`config.mk`:
```
export PLATFORM = asap7
export DESIGN_NAME = bullet_collision
export DESIGN_NICKNAME = d
export VERILOG_FILES = /design/src/rtl/bullet_collision.sv
export SDC_FILE = /design/constraint.sdc
export NUM_CORES = 1
export LEC_CHECK = 0
export BUFFER_PORTS_ARGS = -buffer_cell BUFx3_ASAP7_75t_R
export CORE_UTILIZATION = 59
export CORNER = BC
export CTS_CLUSTER_DIAMETER = 40
export DETAILED_ROUTE_END_ITERATION = 6
export GPL_TIMING_DRIVEN = 0
export PLACE_DENSITY = 0.89
export SLEW_MARGIN = 5
export SYNTH_ARGS = -nofsm -noshare
export SYNTH_HDL_FRONTEND = slang
export SYNTH_SLANG_ARGS = --single-unit
export TNS_END_PERCENT = 1
```
`constraint.sdc`:
```
# times in ps, capacitances in fF
create_clock -name i_clk25 -period 390 [get_ports i_clk25]
set_input_delay 78 -clock i_clk25 [delete_from_list [all_inputs] [get_ports i_clk25]]
set_output_delay 78 -clock i_clk25 [all_outputs]
set_load 3 [all_outputs]
```
`src/rtl/bullet_collision.sv`:
```
// Bullet collision checker: samples the live bullet position, tests it against the
// screen bounds, the enemy tank box and the tile map, then reports the impact.
module bullet_collision #(
    parameter int SCREEN_W    = 640,
    parameter int SCREEN_H    = 480,
    parameter int TANK_SIZE   = 32,
    parameter int EXPL_CYCLES = 2500000,
    parameter int MAP_COLS    = 40
) (
    input  logic        i_clk25,
    input  logic        i_reset_n,
    input  logic        i_bullet_act,
    input  logic [9:0]  i_bullet_x,
    input  logic [8:0]  i_bullet_y,
    input  logic [9:0]  i_enemy_x,
    input  logic [8:0]  i_enemy_y,
    output logic [10:0] o_map_addr,
    input  logic [1:0]  i_map_data,
    output logic        o_wall_we,
    output logic [10:0] o_wall_addr,
    output logic        o_des_bullet,
    output logic        o_hit_tank,
    output logic        o_explosion_flag,
    output logic [9:0]  o_expl_x,
    output logic [8:0]  o_expl_y
);

    localparam int               CNT_W    = (EXPL_CYCLES > 1) ? $clog2(EXPL_CYCLES) : 1;
    localparam logic [CNT_W-1:0] CNT_LAST = CNT_W'(EXPL_CYCLES - 1);
    localparam logic [9:0]       SCR_W    = 10'(SCREEN_W);
    localparam logic [8:0]       SCR_H    = 9'(SCREEN_H);
    localparam logic [1:0]       TILE_BRICK = 2'd1;
    localparam logic [1:0]       TILE_STEEL = 2'd2;

    typedef enum logic [2:0] {
        S_IDLE,
        S_SAMPLE,
        S_WAIT,
        S_EVAL,
        S_HIT,
        S_EXPLODE
    } state_t;

    state_t           r_state;
    logic [9:0]       r_sx;
    logic [8:0]       r_sy;
    logic             r_expl_pending;
    logic [CNT_W-1:0] r_cnt;

    logic [10:0] w_sample_addr;
    logic [10:0] w_ex_max;
    logic [9:0]  w_ey_max;
    logic        w_oob;
    logic        w_tank;

    // Product and sums are widened so neither the address nor the box edges wrap.
    assign w_sample_addr = 11'(i_bullet_y[8:4]) * 11'(MAP_COLS) + 11'(i_bullet_x[9:4]);
    assign w_ex_max      = {1'b0, i_enemy_x} + 11'(TANK_SIZE - 1);
    assign w_ey_max      = {1'b0, i_enemy_y} + 10'(TANK_SIZE - 1);
    assign w_oob         = (r_sx >= SCR_W) || (r_sy >= SCR_H);
    assign w_tank        = (r_sx >= i_enemy_x) && ({1'b0, r_sx} <= w_ex_max) &&
                           (r_sy >= i_enemy_y) && ({1'b0, r_sy} <= w_ey_max);

    always_ff @(posedge i_clk25 or negedge i_reset_n) begin
        if (!i_reset_n) begin
            r_state          <= S_IDLE;
            r_sx             <= '0;
            r_sy             <= '0;
            r_expl_pending   <= 1'b0;
            r_cnt            <= '0;
            o_map_addr       <= '0;
            o_wall_we        <= 1'b0;
            o_wall_addr      <= '0;
            o_des_bullet     <= 1'b0;
            o_hit_tank       <= 1'b0;
            o_explosion_flag <= 1'b0;
            o_expl_x         <= '0;
            o_expl_y         <= '0;
        end else begin
            o_des_bullet <= 1'b0;
            o_hit_tank   <= 1'b0;
            o_wall_we    <= 1'b0;
            case (r_state)
                S_IDLE: begin
                    if (i_bullet_act) r_state <= S_SAMPLE;
                end
                S_SAMPLE: begin
                    if (!i_bullet_act) begin
                        r_state <= S_IDLE;
                    end else begin
                        r_sx       <= i_bullet_x;
                        r_sy       <= i_bullet_y;
                        o_map_addr <= w_sample_addr;
                        r_state    <= S_WAIT;
                    end
                end
                S_WAIT: begin
                    r_state <= i_bullet_act ? S_EVAL : S_IDLE;
                end
                S_EVAL: begin
                    if (!i_bullet_act) begin
                        r_state <= S_IDLE;
                    end else if (w_oob) begin
                        o_des_bullet   <= 1'b1;
                        r_expl_pending <= 1'b0;
                        r_state        <= S_HIT;
                    end else if (w_tank || i_map_data == TILE_BRICK || i_map_data == TILE_STEEL) begin
                        o_des_bullet   <= 1'b1;
                        o_hit_tank     <= w_tank;
                        // Tank takes priority, so a brick under the tank is left intact.
                        o_wall_we      <= !w_tank && (i_map_data == TILE_BRICK);
                        if (!w_tank && i_map_data == TILE_BRICK) o_wall_addr <= o_map_addr;
                        o_expl_x       <= r_sx;
                        o_expl_y       <= r_sy;
                        r_expl_pending <= 1'b1;
                        r_state        <= S_HIT;
                    end else begin
                        r_state <= S_SAMPLE;
                    end
                end
                S_HIT: begin
                    if (r_expl_pending) begin
                        o_explosion_flag <= 1'b1;
                        r_cnt            <= '0;
                        r_state          <= S_EXPLODE;
                    end else begin
                        r_state <= S_IDLE;
                    end
                end
                S_EXPLODE: begin
                    if (r_cnt == CNT_LAST) begin
                        o_explosion_flag <= 1'b0;
                        r_cnt            <= '0;
                        r_state          <= S_IDLE;
                    end else begin
                        r_cnt <= r_cnt + 1'b1;
                    end
                end
                default: r_state <= S_IDLE;
            endcase
        end
    end

endmodule
```
# --- Word level (Yosys, flattened, before mapping) ---
# Index checks and enable logic that the tools add are counted.
totals:
  ff_bits: 90
  inputBits: 43
  wordCells: 83
op_classes:
  add_sub_neg: 4
  multipliers: 1
  n_lt_le_gt_ge: 6
  n_eq_ne: 11
  mux: 29
  bitwise_logic: 1
  n_reduce_logical: 18
op_table:
  columns: ["operator", "n"]
  rows:
  - ["two-way mux 22 bit", 2]
  - ["one-hot mux 22 bit (2 select lines)", 1]
  - ["adder 22 x 1 -> 22 bit, second input constant", 1]
  - ["== test 22 bit, second input constant", 1]
  - ["two-way mux 3 bit", 6]
  - ["one-hot mux 3 bit (6 select lines)", 1]
  - ["two-way mux 1 bit", 16]
  - ["adder 10 x 5 -> 11 bit, second input constant", 1]
  - ["adder 11 x 6 -> 11 bit", 1]
  - ["less-or-equal comparator 10 x 11 -> 1 bit", 1]
  - ["adder 9 x 5 -> 10 bit, second input constant", 1]
  - ["greater-or-equal comparator 10 bit", 1]
  - ["greater-or-equal comparator 10 bit, second input constant", 1]
  - ["less-or-equal comparator 9 x 10 -> 1 bit", 1]
  - ["greater-or-equal comparator 9 bit", 1]
  - ["greater-or-equal comparator 9 bit, second input constant", 1]
  - ["multiplier 5 x 3 -> 8 bit, second input constant", 1]
  - ["== test 3 x 2 -> 1 bit, second input constant", 2]
  - ["== test 3 bit, second input constant", 2]
  - ["!= test 2 bit, second input constant", 3]
  - ["AND reduction 2 bit", 3]
  - ["AND reduction 3 bit", 2]
  - ["AND reduction 5 bit", 1]
  - ["logical AND 1 bit", 4]
  - ["11 further kinds", 15]

# --- Longest topological paths before layout ---
# Gate-level depths: netlist of the first run.
logic_depth:
  word_depth: 11
  ltp_mapped: 12
  depth_no_buf: 10

# --- Least setup slack after synthesis of the first run ---
# No wires, ideal clock.
synth_timing:
  path_type: "input to register"
  from: "in i_enemy_x[2]"
  to: "reg o_wall_addr[0]"
  setup_ps: 14.7
  arrival_ps: 316.2
  required_time_ps: 375.3
  setup_slack_ps: 59.1
  stages: 12
  n_path_buf: 3
  cell_sequence: "BUFx6f OR5x1 BUFx6f AND4x1 XOR2x1 AOI211x1 OA211x2 AO21x2 AOI21x1 BUFx6f AO211x2 OA21x2"
synth_via:
  elab_chain_len: 8
  elab_cells_between_ends: 11
synth_rtl:
  columns: ["item", "line", "source"]
  rows:
  - ["start, declared", "15", "input logic [9:0] i_enemy_x,"]
  - ["adder 10 x 5 -> 11 bit", "58", "assign w_ex_max = {1'b0, i_enemy_x} + 11'(TANK_SIZE - 1);"]
  - ["less-or-equal comparator 10 x 11 -> 1 bit", "61", "assign w_tank = (r_sx >= i_enemy_x) && ({1'b0, r_sx} <= w_ex_max) &&"]
  - ["logical AND 1 bit (*) (2 in series)", "61", null]
  - ["logical AND 1 bit (*)", "62", "(r_sy >= i_enemy_y) && ({1'b0, r_sy} <= w_ey_max);"]
  - ["logical OR 1 bit / zero test 1 bit (equally long branches)", "107, 112", null]
  - ["logical OR 1 bit / logical AND 1 bit (equally long branches)", "107, 112", null]
  - ["AND reduction 5 bit (no line) (*)", null, null]
  - ["end signal, assigned", "112", "if (!w_tank && i_map_data == TILE_BRICK) o_wall_addr <= o_map_addr;"]
  - ["end, declared", "20", "output logic [10:0] o_wall_addr,"]
# Mark *: on every way between the ends. The rest lies on a longest branch, timed or not.
# A chain may end at the register's enable or synchronous reset.

# --- Worst setup path after layout of the first run ---
layout_timing:
  from: "reg r_state[2]"
  to: "reg r_cnt[15]"
layout_via:
  elab_chain_len: 3
  elab_cells_between_ends: 6
layout_rtl:
  columns: ["item", "line", "source"]
  rows:
  - ["start, declared", "44", "state_t r_state;"]
  - ["start signal, assigned", "98", "r_state <= i_bullet_act ? S_EVAL : S_IDLE;"]
  - ["== test 3 bit", "83", "case (r_state)"]
  - ["!= test 2 bit (no line) / nonzero test 2 bit (equally long branches)", null, null]
  - ["AND reduction 2 bit (no line)", null, null]
  - ["end signal, assigned", "136", "r_cnt <= r_cnt + 1'b1;"]
  - ["end, declared", "48", "logic [CNT_W-1:0] r_cnt;"]
# Parallel ways exist; a longest one is shown, timed or not.

==> results of run 1 <==
## sequential cells by signal, indices dropped and copies added (netlist names)
register / flops
r_expl_pending: 1
o_expl_y: 9
o_wall_addr: 11
o_explosion_flag: 1
o_wall_we: 1
o_des_bullet: 1
r_sx: 7
r_sy: 9
o_expl_x: 10
o_hit_tank: 1
r_state: 3
r_cnt: 22
o_map_addr: 11
## worst paths after layout
kind | startpoint | endpoint | slack (ps) | cells after the start
hold / removal | i_bullet_x[2] | r_sx[2]$_DFFE_PN0P_ | 38 | 2
hold reg to reg | r_cnt[15]$_DFFE_PN0P_ | r_cnt[15]$_DFFE_PN0P_ | 42 | 1
setup reg to reg | r_state[2]$_DFFE_PN0P_ | r_cnt[15]$_DFFE_PN0P_ | 80 | 9
setup / recovery | r_state[2]$_DFFE_PN0P_ | r_cnt[15]$_DFFE_PN0P_ | 80 | 9
max in group asynchronous | i_reset_n | o_expl_x[9]$_DFFE_PN0P_ | 277 | 1
min in group asynchronous | i_reset_n | r_cnt[8]$_DFFE_PN0P_ | 58 | 1
## power groups by stage
stage               clock network [mW]  registers (mW)  logic [mW]
floorplan                            0           0.501       0.812
CTS                              0.215           0.500        1.01
global route                     0.226           0.506        1.05
detailed placement                   0           0.510        1.01
global placement                     0           0.507       0.989
finish                           0.213           0.500        1.01
## cells by family (layout without fill, tap and decap cells)
logic type | after synthesis | count (layout) | share of synthesized area
compound gates | 191 | 191 | 0.262
xor+xnor | 31 | 31 | 0.0564
fa+ha+maj | 5 | 5 | 0.0107
buf+inv | 134 | 225 | 0.0925
flops | 87 | 87 | 0.373
other cells | 1 | 87 | 0.000495
simple gates | 193 | 193 | 0.205
## placed cells by master (no fill, tap or decap), drive strengths merged, types with 22 or more instances in the layout
cell	count
TIEHI	87
OA21	59
OR3	34
AOI21	22
BUF	136
NOR2	23
DFFASRHQN	87
AND3	23
NAND2	33
AO21	42
AND2	25
INV	88
## metal layers
layer	global-route usage	vias to the layer above	routed length [µm]
M2	0.231	3554	539
M7	0	-	0
M1	-	2448	-
M5	0.0335	2	75
M6	0	0	0
M4	0.0222	81	210
M3	0.243	510	939
## worst max-delay path, stage by stage, from the launching register on
cell         delay (ps)
DFFASRHQNx1          56
INVx1                21
NAND2x1              14
AO21x1               33
OR3x1                40
OR4x1                34
OR3x1                32
OR4x1                35
OR2x2                22
AOI21x1               9
## layout make-up
cell class	instances	area (µm²)	area share
plain buffers	51	4.55	0.0440
clock buffers	10	1.15	0.0111
clock inverters	6	0.802	0.00776
inverters	83	3.63	0.0351
multi-input cells	420	47.2	0.457
flip-flops and latches	87	33.0	0.319
well taps	90	2.62	0.0254
tie cells	87	3.81	0.0368
repair buffers	75	6.56	0.0635
## metrics by stage
step,std cells,hold slack (ps),utilization,power [mW]
after floorplan,728,38.9,-,1.31
after global placement,893,40.6,0.684,1.50
after detailed placement,893,41.0,0.684,1.52
after CTS,909,36.8,0.697,1.72
after global routing,909,35.1,0.697,1.78
final,909,38.4,0.697,1.73
==> results_dict.tcl, run 1 <==
set metrics [dict create \
    status "completed" \
    fin_crit_sh 0.795 \
    syn_avg_cell_area_um2 0.138 \
    yosysTopAreaCellShare 0.373 \
    start_util 0.596 \
    clockBufferDepth 2 \
    hold_viol 0 \
    power_density_nw_per_um2 16700 \
    antenna_cells 0 \
    die_area_um2 203 \
    fp.dieW_um 14.2 \
    syn_inst 642 \
    ys_top_cells_by_count "DFFASRHQNx1, INVx1, OA21x2" \
    numCtsBuffers 9 \
    syn_to_final_growth_pct 16.8 \
    cts_setup_buffers 0 \
    ant_nets 0 \
    grt_max_degree 88 \
    wl_um 1760 \
    p_switching_mw 0.724 \
    setup_viol 0 \
    period_needed_ps 310 \
    cts_hold_buf 0 \
    switching_share 0.420 \
    crit_type "reg2reg" \
    avgRoutedWirePerCell_um 1.94 \
    ys_ff_latch 87 \
    synth_area_leaders "DFFASRHQNx1, OA21x2, INVx1" \
    overflow 0 \
    cap_violations 0 \
    ir_drop_mv 4.14 \
    relSlewSlack 0.311 \
    slew_viol_final 0 \
    dr.pass1.iters 4 \
    place.gp.congestion 0.583 \
    dpl.hpwl_um 1380 \
    synth_top_area_cell "DFFASRHQNx1" \
    ys_warn_count 1 \
    place_ws_ps 40.4 \
    pwr-share-clk 0.124 \
    grt_pass1_vias 6091 \
    fin_nets 861 \
    root_buffer "BUFx4" \
    worstPathRequired_ps 427 \
    critPathLaunchType "register" \
    setup_ws_ps 80.0 \
    async_reset_ff_frac 1.00 \
    seq_power_share 0.290 \
    yosysSeqAreaShare 0.373 \
    fmax_mhz 3230 \
    fp.dieH_um 14.2 \
    placed_area_um2 101 \
    cts_sinks 87 \
    io_buffers 75 \
    crit_path_end_kind "register" \
    fin_tns_setup_ps 0 \
    drt-initial-drc-count 143 \
    clock-skew-final_ps 3.78 \
    cts_tree "built" \
    max_slew.worst_pin.slew_ps 220 \
    p_leak_nw 55.6 \
    pwr-share-comb 0.587 \
    fill_cells 729 \
    drive_gt1_frac 0.377 \
    crit_fanout 9 \
    drc_errors 0 \
    path_clk_slew_ps 21 \
    avgViaCountPerCell 7.26 \
    p_int_mw 1.00 \
    core.rowCount 45 \
    clk-insertion-delay-late_ps 50 \
    synthDistinctLibCells 47 \
    htree_levels 3 \
    grt_setup_unrepaired "no" \
    netlist_area_um2 88.4 \
    core_area_um2 148 \
    grt_pass1_wl_um 2840 \
    post-synth-top-count-cell "DFFASRHQNx1" \
    final_cell_area_um2 103 \
    worstHoldPathType "in2reg" \
    vias 6595 \
    synthFlopType "DFFASRHQNx1" \
    grt_usage 0.109 \
    crit_arrival_ps 347 \
    io_pins 88 \
    cts_resized 0 \
]
Power figures use the tool's default switching activity.
==> inputs of run 2 (changes only) <==
==> constraint.sdc (replaced) <==
# times in ps, capacitances in fF
create_clock -name i_clk25 -period 300 [get_ports i_clk25]
set_input_delay 60 -clock i_clk25 [delete_from_list [all_inputs] [get_ports i_clk25]]
set_output_delay 60 -clock i_clk25 [all_outputs]
set_load 3 [all_outputs]
==> run 2 against run 1 <==
Utilization grew 0.64 points. Largest cell class unchanged. Worst hold slack lost 19 ps. Sequential share of layout area shrank 0.29 points. Critical path depth grew 3. Fmax grew 4.8%. Register-to-register slack lost 76 ps.
==> results_dict.tcl, run 2 (same netlist as run 1, synthesis figures left out) <==
set metrics [dict create \
    status "completed" \
    seq_area_um2 33.0 \
    layout_common_cells "BUFx3, DFFASRHQNx1, TIEHIx1, INVx1, OA21x2" \
    clockBufferDepth 2 \
    relSlewSlack 0.293 \
    grt_pass1_vias 6126 \
    grt_pass1_wl_um 2860 \
    grt_setup_unrepaired "no" \
    min_to "r_sx[2]$_DFFE_PN0P_" \
    place.gp.congestion 0.584 \
    crit_arrival_ps 333 \
    dpl.hpwl_um 1400 \
    clk-insertion-delay-late_ps 50 \
    antenna_cells 0 \
    post-route-util 0.703 \
    place_inst 893 \
    grt_max_degree 88 \
    fill_cells 731 \
    drt-m2-wl_um 561 \
    r2r_setup_slack_ps 4 \
    drive_gt1_frac 0.391 \
    grt_usage 0.110 \
    period_needed_ps 296 \
    avgViaCountPerCell 7.17 \
    core.rowCount 45 \
    core_area_um2 148 \
    root_buffer "BUFx4" \
    io_buffers 75 \
    cts_tree "built" \
    clock-skew-final_ps 4.65 \
    fin_nets 871 \
    ir_drop_mv 5.22 \
    mostFrequentLayoutCell "BUFx3" \
    hold-path-cell-count 2 \
    reg_top3 "r_cnt: 22 flops, o_map_addr: 11 flops, o_wall_addr: 11 flops" \
    htree_levels 3 \
    max_slew.worst_pin.slew_ps 226 \
    r2r_cells 12 \
    worstHoldPathType "in2reg" \
    ant_nets 0 \
    cap_violations 0 \
    dr.pass1.iters 4 \
    drc_errors 0 \
    crit_path_end_kind "register" \
    start_util 0.596 \
    cts_hold_buf 0 \
    top_layer "M5" \
    power_density_nw_per_um2 21800 \
    route.m3.wl_um 963 \
    avgRoutedWirePerCell_um 1.97 \
    fin_tns_setup_ps 0 \
    fp.dieH_um 14.2 \
    multi_input_area_um2 47.3 \
    hold_viol 0 \
    fin_crit_sh 0.986 \
    critPathLaunchType "register" \
    critPathLaunch "r_sy[5]$_DFFE_PN0P_" \
    regMostFlops "r_cnt" \
    cts_sinks 87 \
    dr_wl_m4_um 204 \
    fp.dieW_um 14.2 \
    slew_viol_final 0 \
    place_ws_ps -32.7 \
    largest_reg_flops 22 \
    drt-initial-drc-count 207 \
    die_area_um2 203 \
    timing.rr.end "o_wall_addr[6]$_DFFE_PN0P_" \
    numCtsBuffers 9 \
    whs_ps 19.3 \
    p_leak_nw 56.8 \
    wl_um 1810 \
    fmax_mhz 3380 \
    min_from "i_bullet_x[2]" \
    setup_viol 0 \
    crit_type "reg2reg" \
    crit_fanout 8 \
    worstReg2RegStart "r_sy[5]$_DFFE_PN0P_" \
    path_clk_slew_ps 23 \
    vias 6586 \
    setup_ws_ps 4.07 \
    final_cells 919 \
    worstPathRequired_ps 337 \
    overflow 0 \
    io_pins 88 \
    syn_to_final_growth_pct 17.9 \
]
[run 2: cell types whose count changed in the layout (fill, tap and decap cells not counted)]
cell | before | now
BUFx3 | 79 | 91
INVx3 | 2 | 1
CKINVDCx6p67 | 1 | 0
CKINVDCx5p33 | 0 | 1
BUFx8 | 0 | 1
AND3x1 | 23 | 22
OR3x1 | 34 | 30
BUFx2 | 36 | 34
OR3x2 | 0 | 4
INVx5 | 3 | 2
BUFx6f | 10 | 11
AND3x2 | 0 | 1
BUFx12 | 1 | 0
INVx4 | 0 | 1
[run 2: layout make-up]
class,count,share of cell area
sequential,87,0.316
clock inverter,5,0.00657
inverter,83,0.0348
tie,87,0.0365
buffer,51,0.0446
clock buffer,11,0.0112
timing repair buffer,85,0.0713
multi-input combinational,420,0.454
tap,90,0.0252
[run 2: how the worst max path moves through the flow]
stage          depth (start not counted)                           to
2_1_floorplan                         12   o_wall_addr[0]$_DFFE_PN0P_
3_3_place_gp                          12   o_wall_addr[9]$_DFFE_PN0P_
3_5_place_dp                          12   o_wall_addr[9]$_DFFE_PN0P_
4_1_cts                               11   o_wall_addr[9]$_DFFE_PN0P_
5_1_grt                               11  o_wall_addr[10]$_DFFE_PN0P_
6_report                              12   o_wall_addr[6]$_DFFE_PN0P_
[run 2: what timing repair did]
action | in CTS | in global routing
pin swaps | 2 | 8
gates cloned | 0 | 0
gates resized for setup | 2 | 6
setup buffers | 2 | 8
setup endpoints to repair | 23 | 20
[run 2: critical path, cell delays in order, from the launching register on]
cell	delay (ps)
DFFASRHQNx1	42
BUFx3	21
XNOR2x2	27
AND4x1	24
AO211x2	23
AND3x1	20
OR4x1	22
NAND2x1	15
AOI21x1	21
BUFx3	19
BUFx3	12
AO211x2	20
OA21x2	16
[run 2: metal layers]
layer | track usage | vias up
M1 | - | 2468
M2 | 0.225 | 3605
M3 | 0.242 | 437
M4 | 0.0302 | 76
M5 | 0.0371 | 0
M6 | 0 | 0
M7 | 0 | -
[run 2: power by group]
| group | switching [mW] | internal (mW) | total (mW) |
|---|---|---|---|
| registers | 0.0784 | 0.569 | 0.648 |
| logic | 0.707 | 0.648 | 1.36 |
| clock network | 0.162 | 0.104 | 0.266 |
[run 2: per-stage QoR]
| step | power [mW] | cell area (µm²) |
|---|---|---|
| 4_1_cts | 2.24 | 103 |
| 3_5_place_dp | 1.97 | 101 |
| 6_report | 2.27 | 104 |
| 5_1_grt | 2.34 | 104 |
| 3_3_place_gp | 1.95 | 101 |
| 2_1_floorplan | 1.71 | 92.2 |
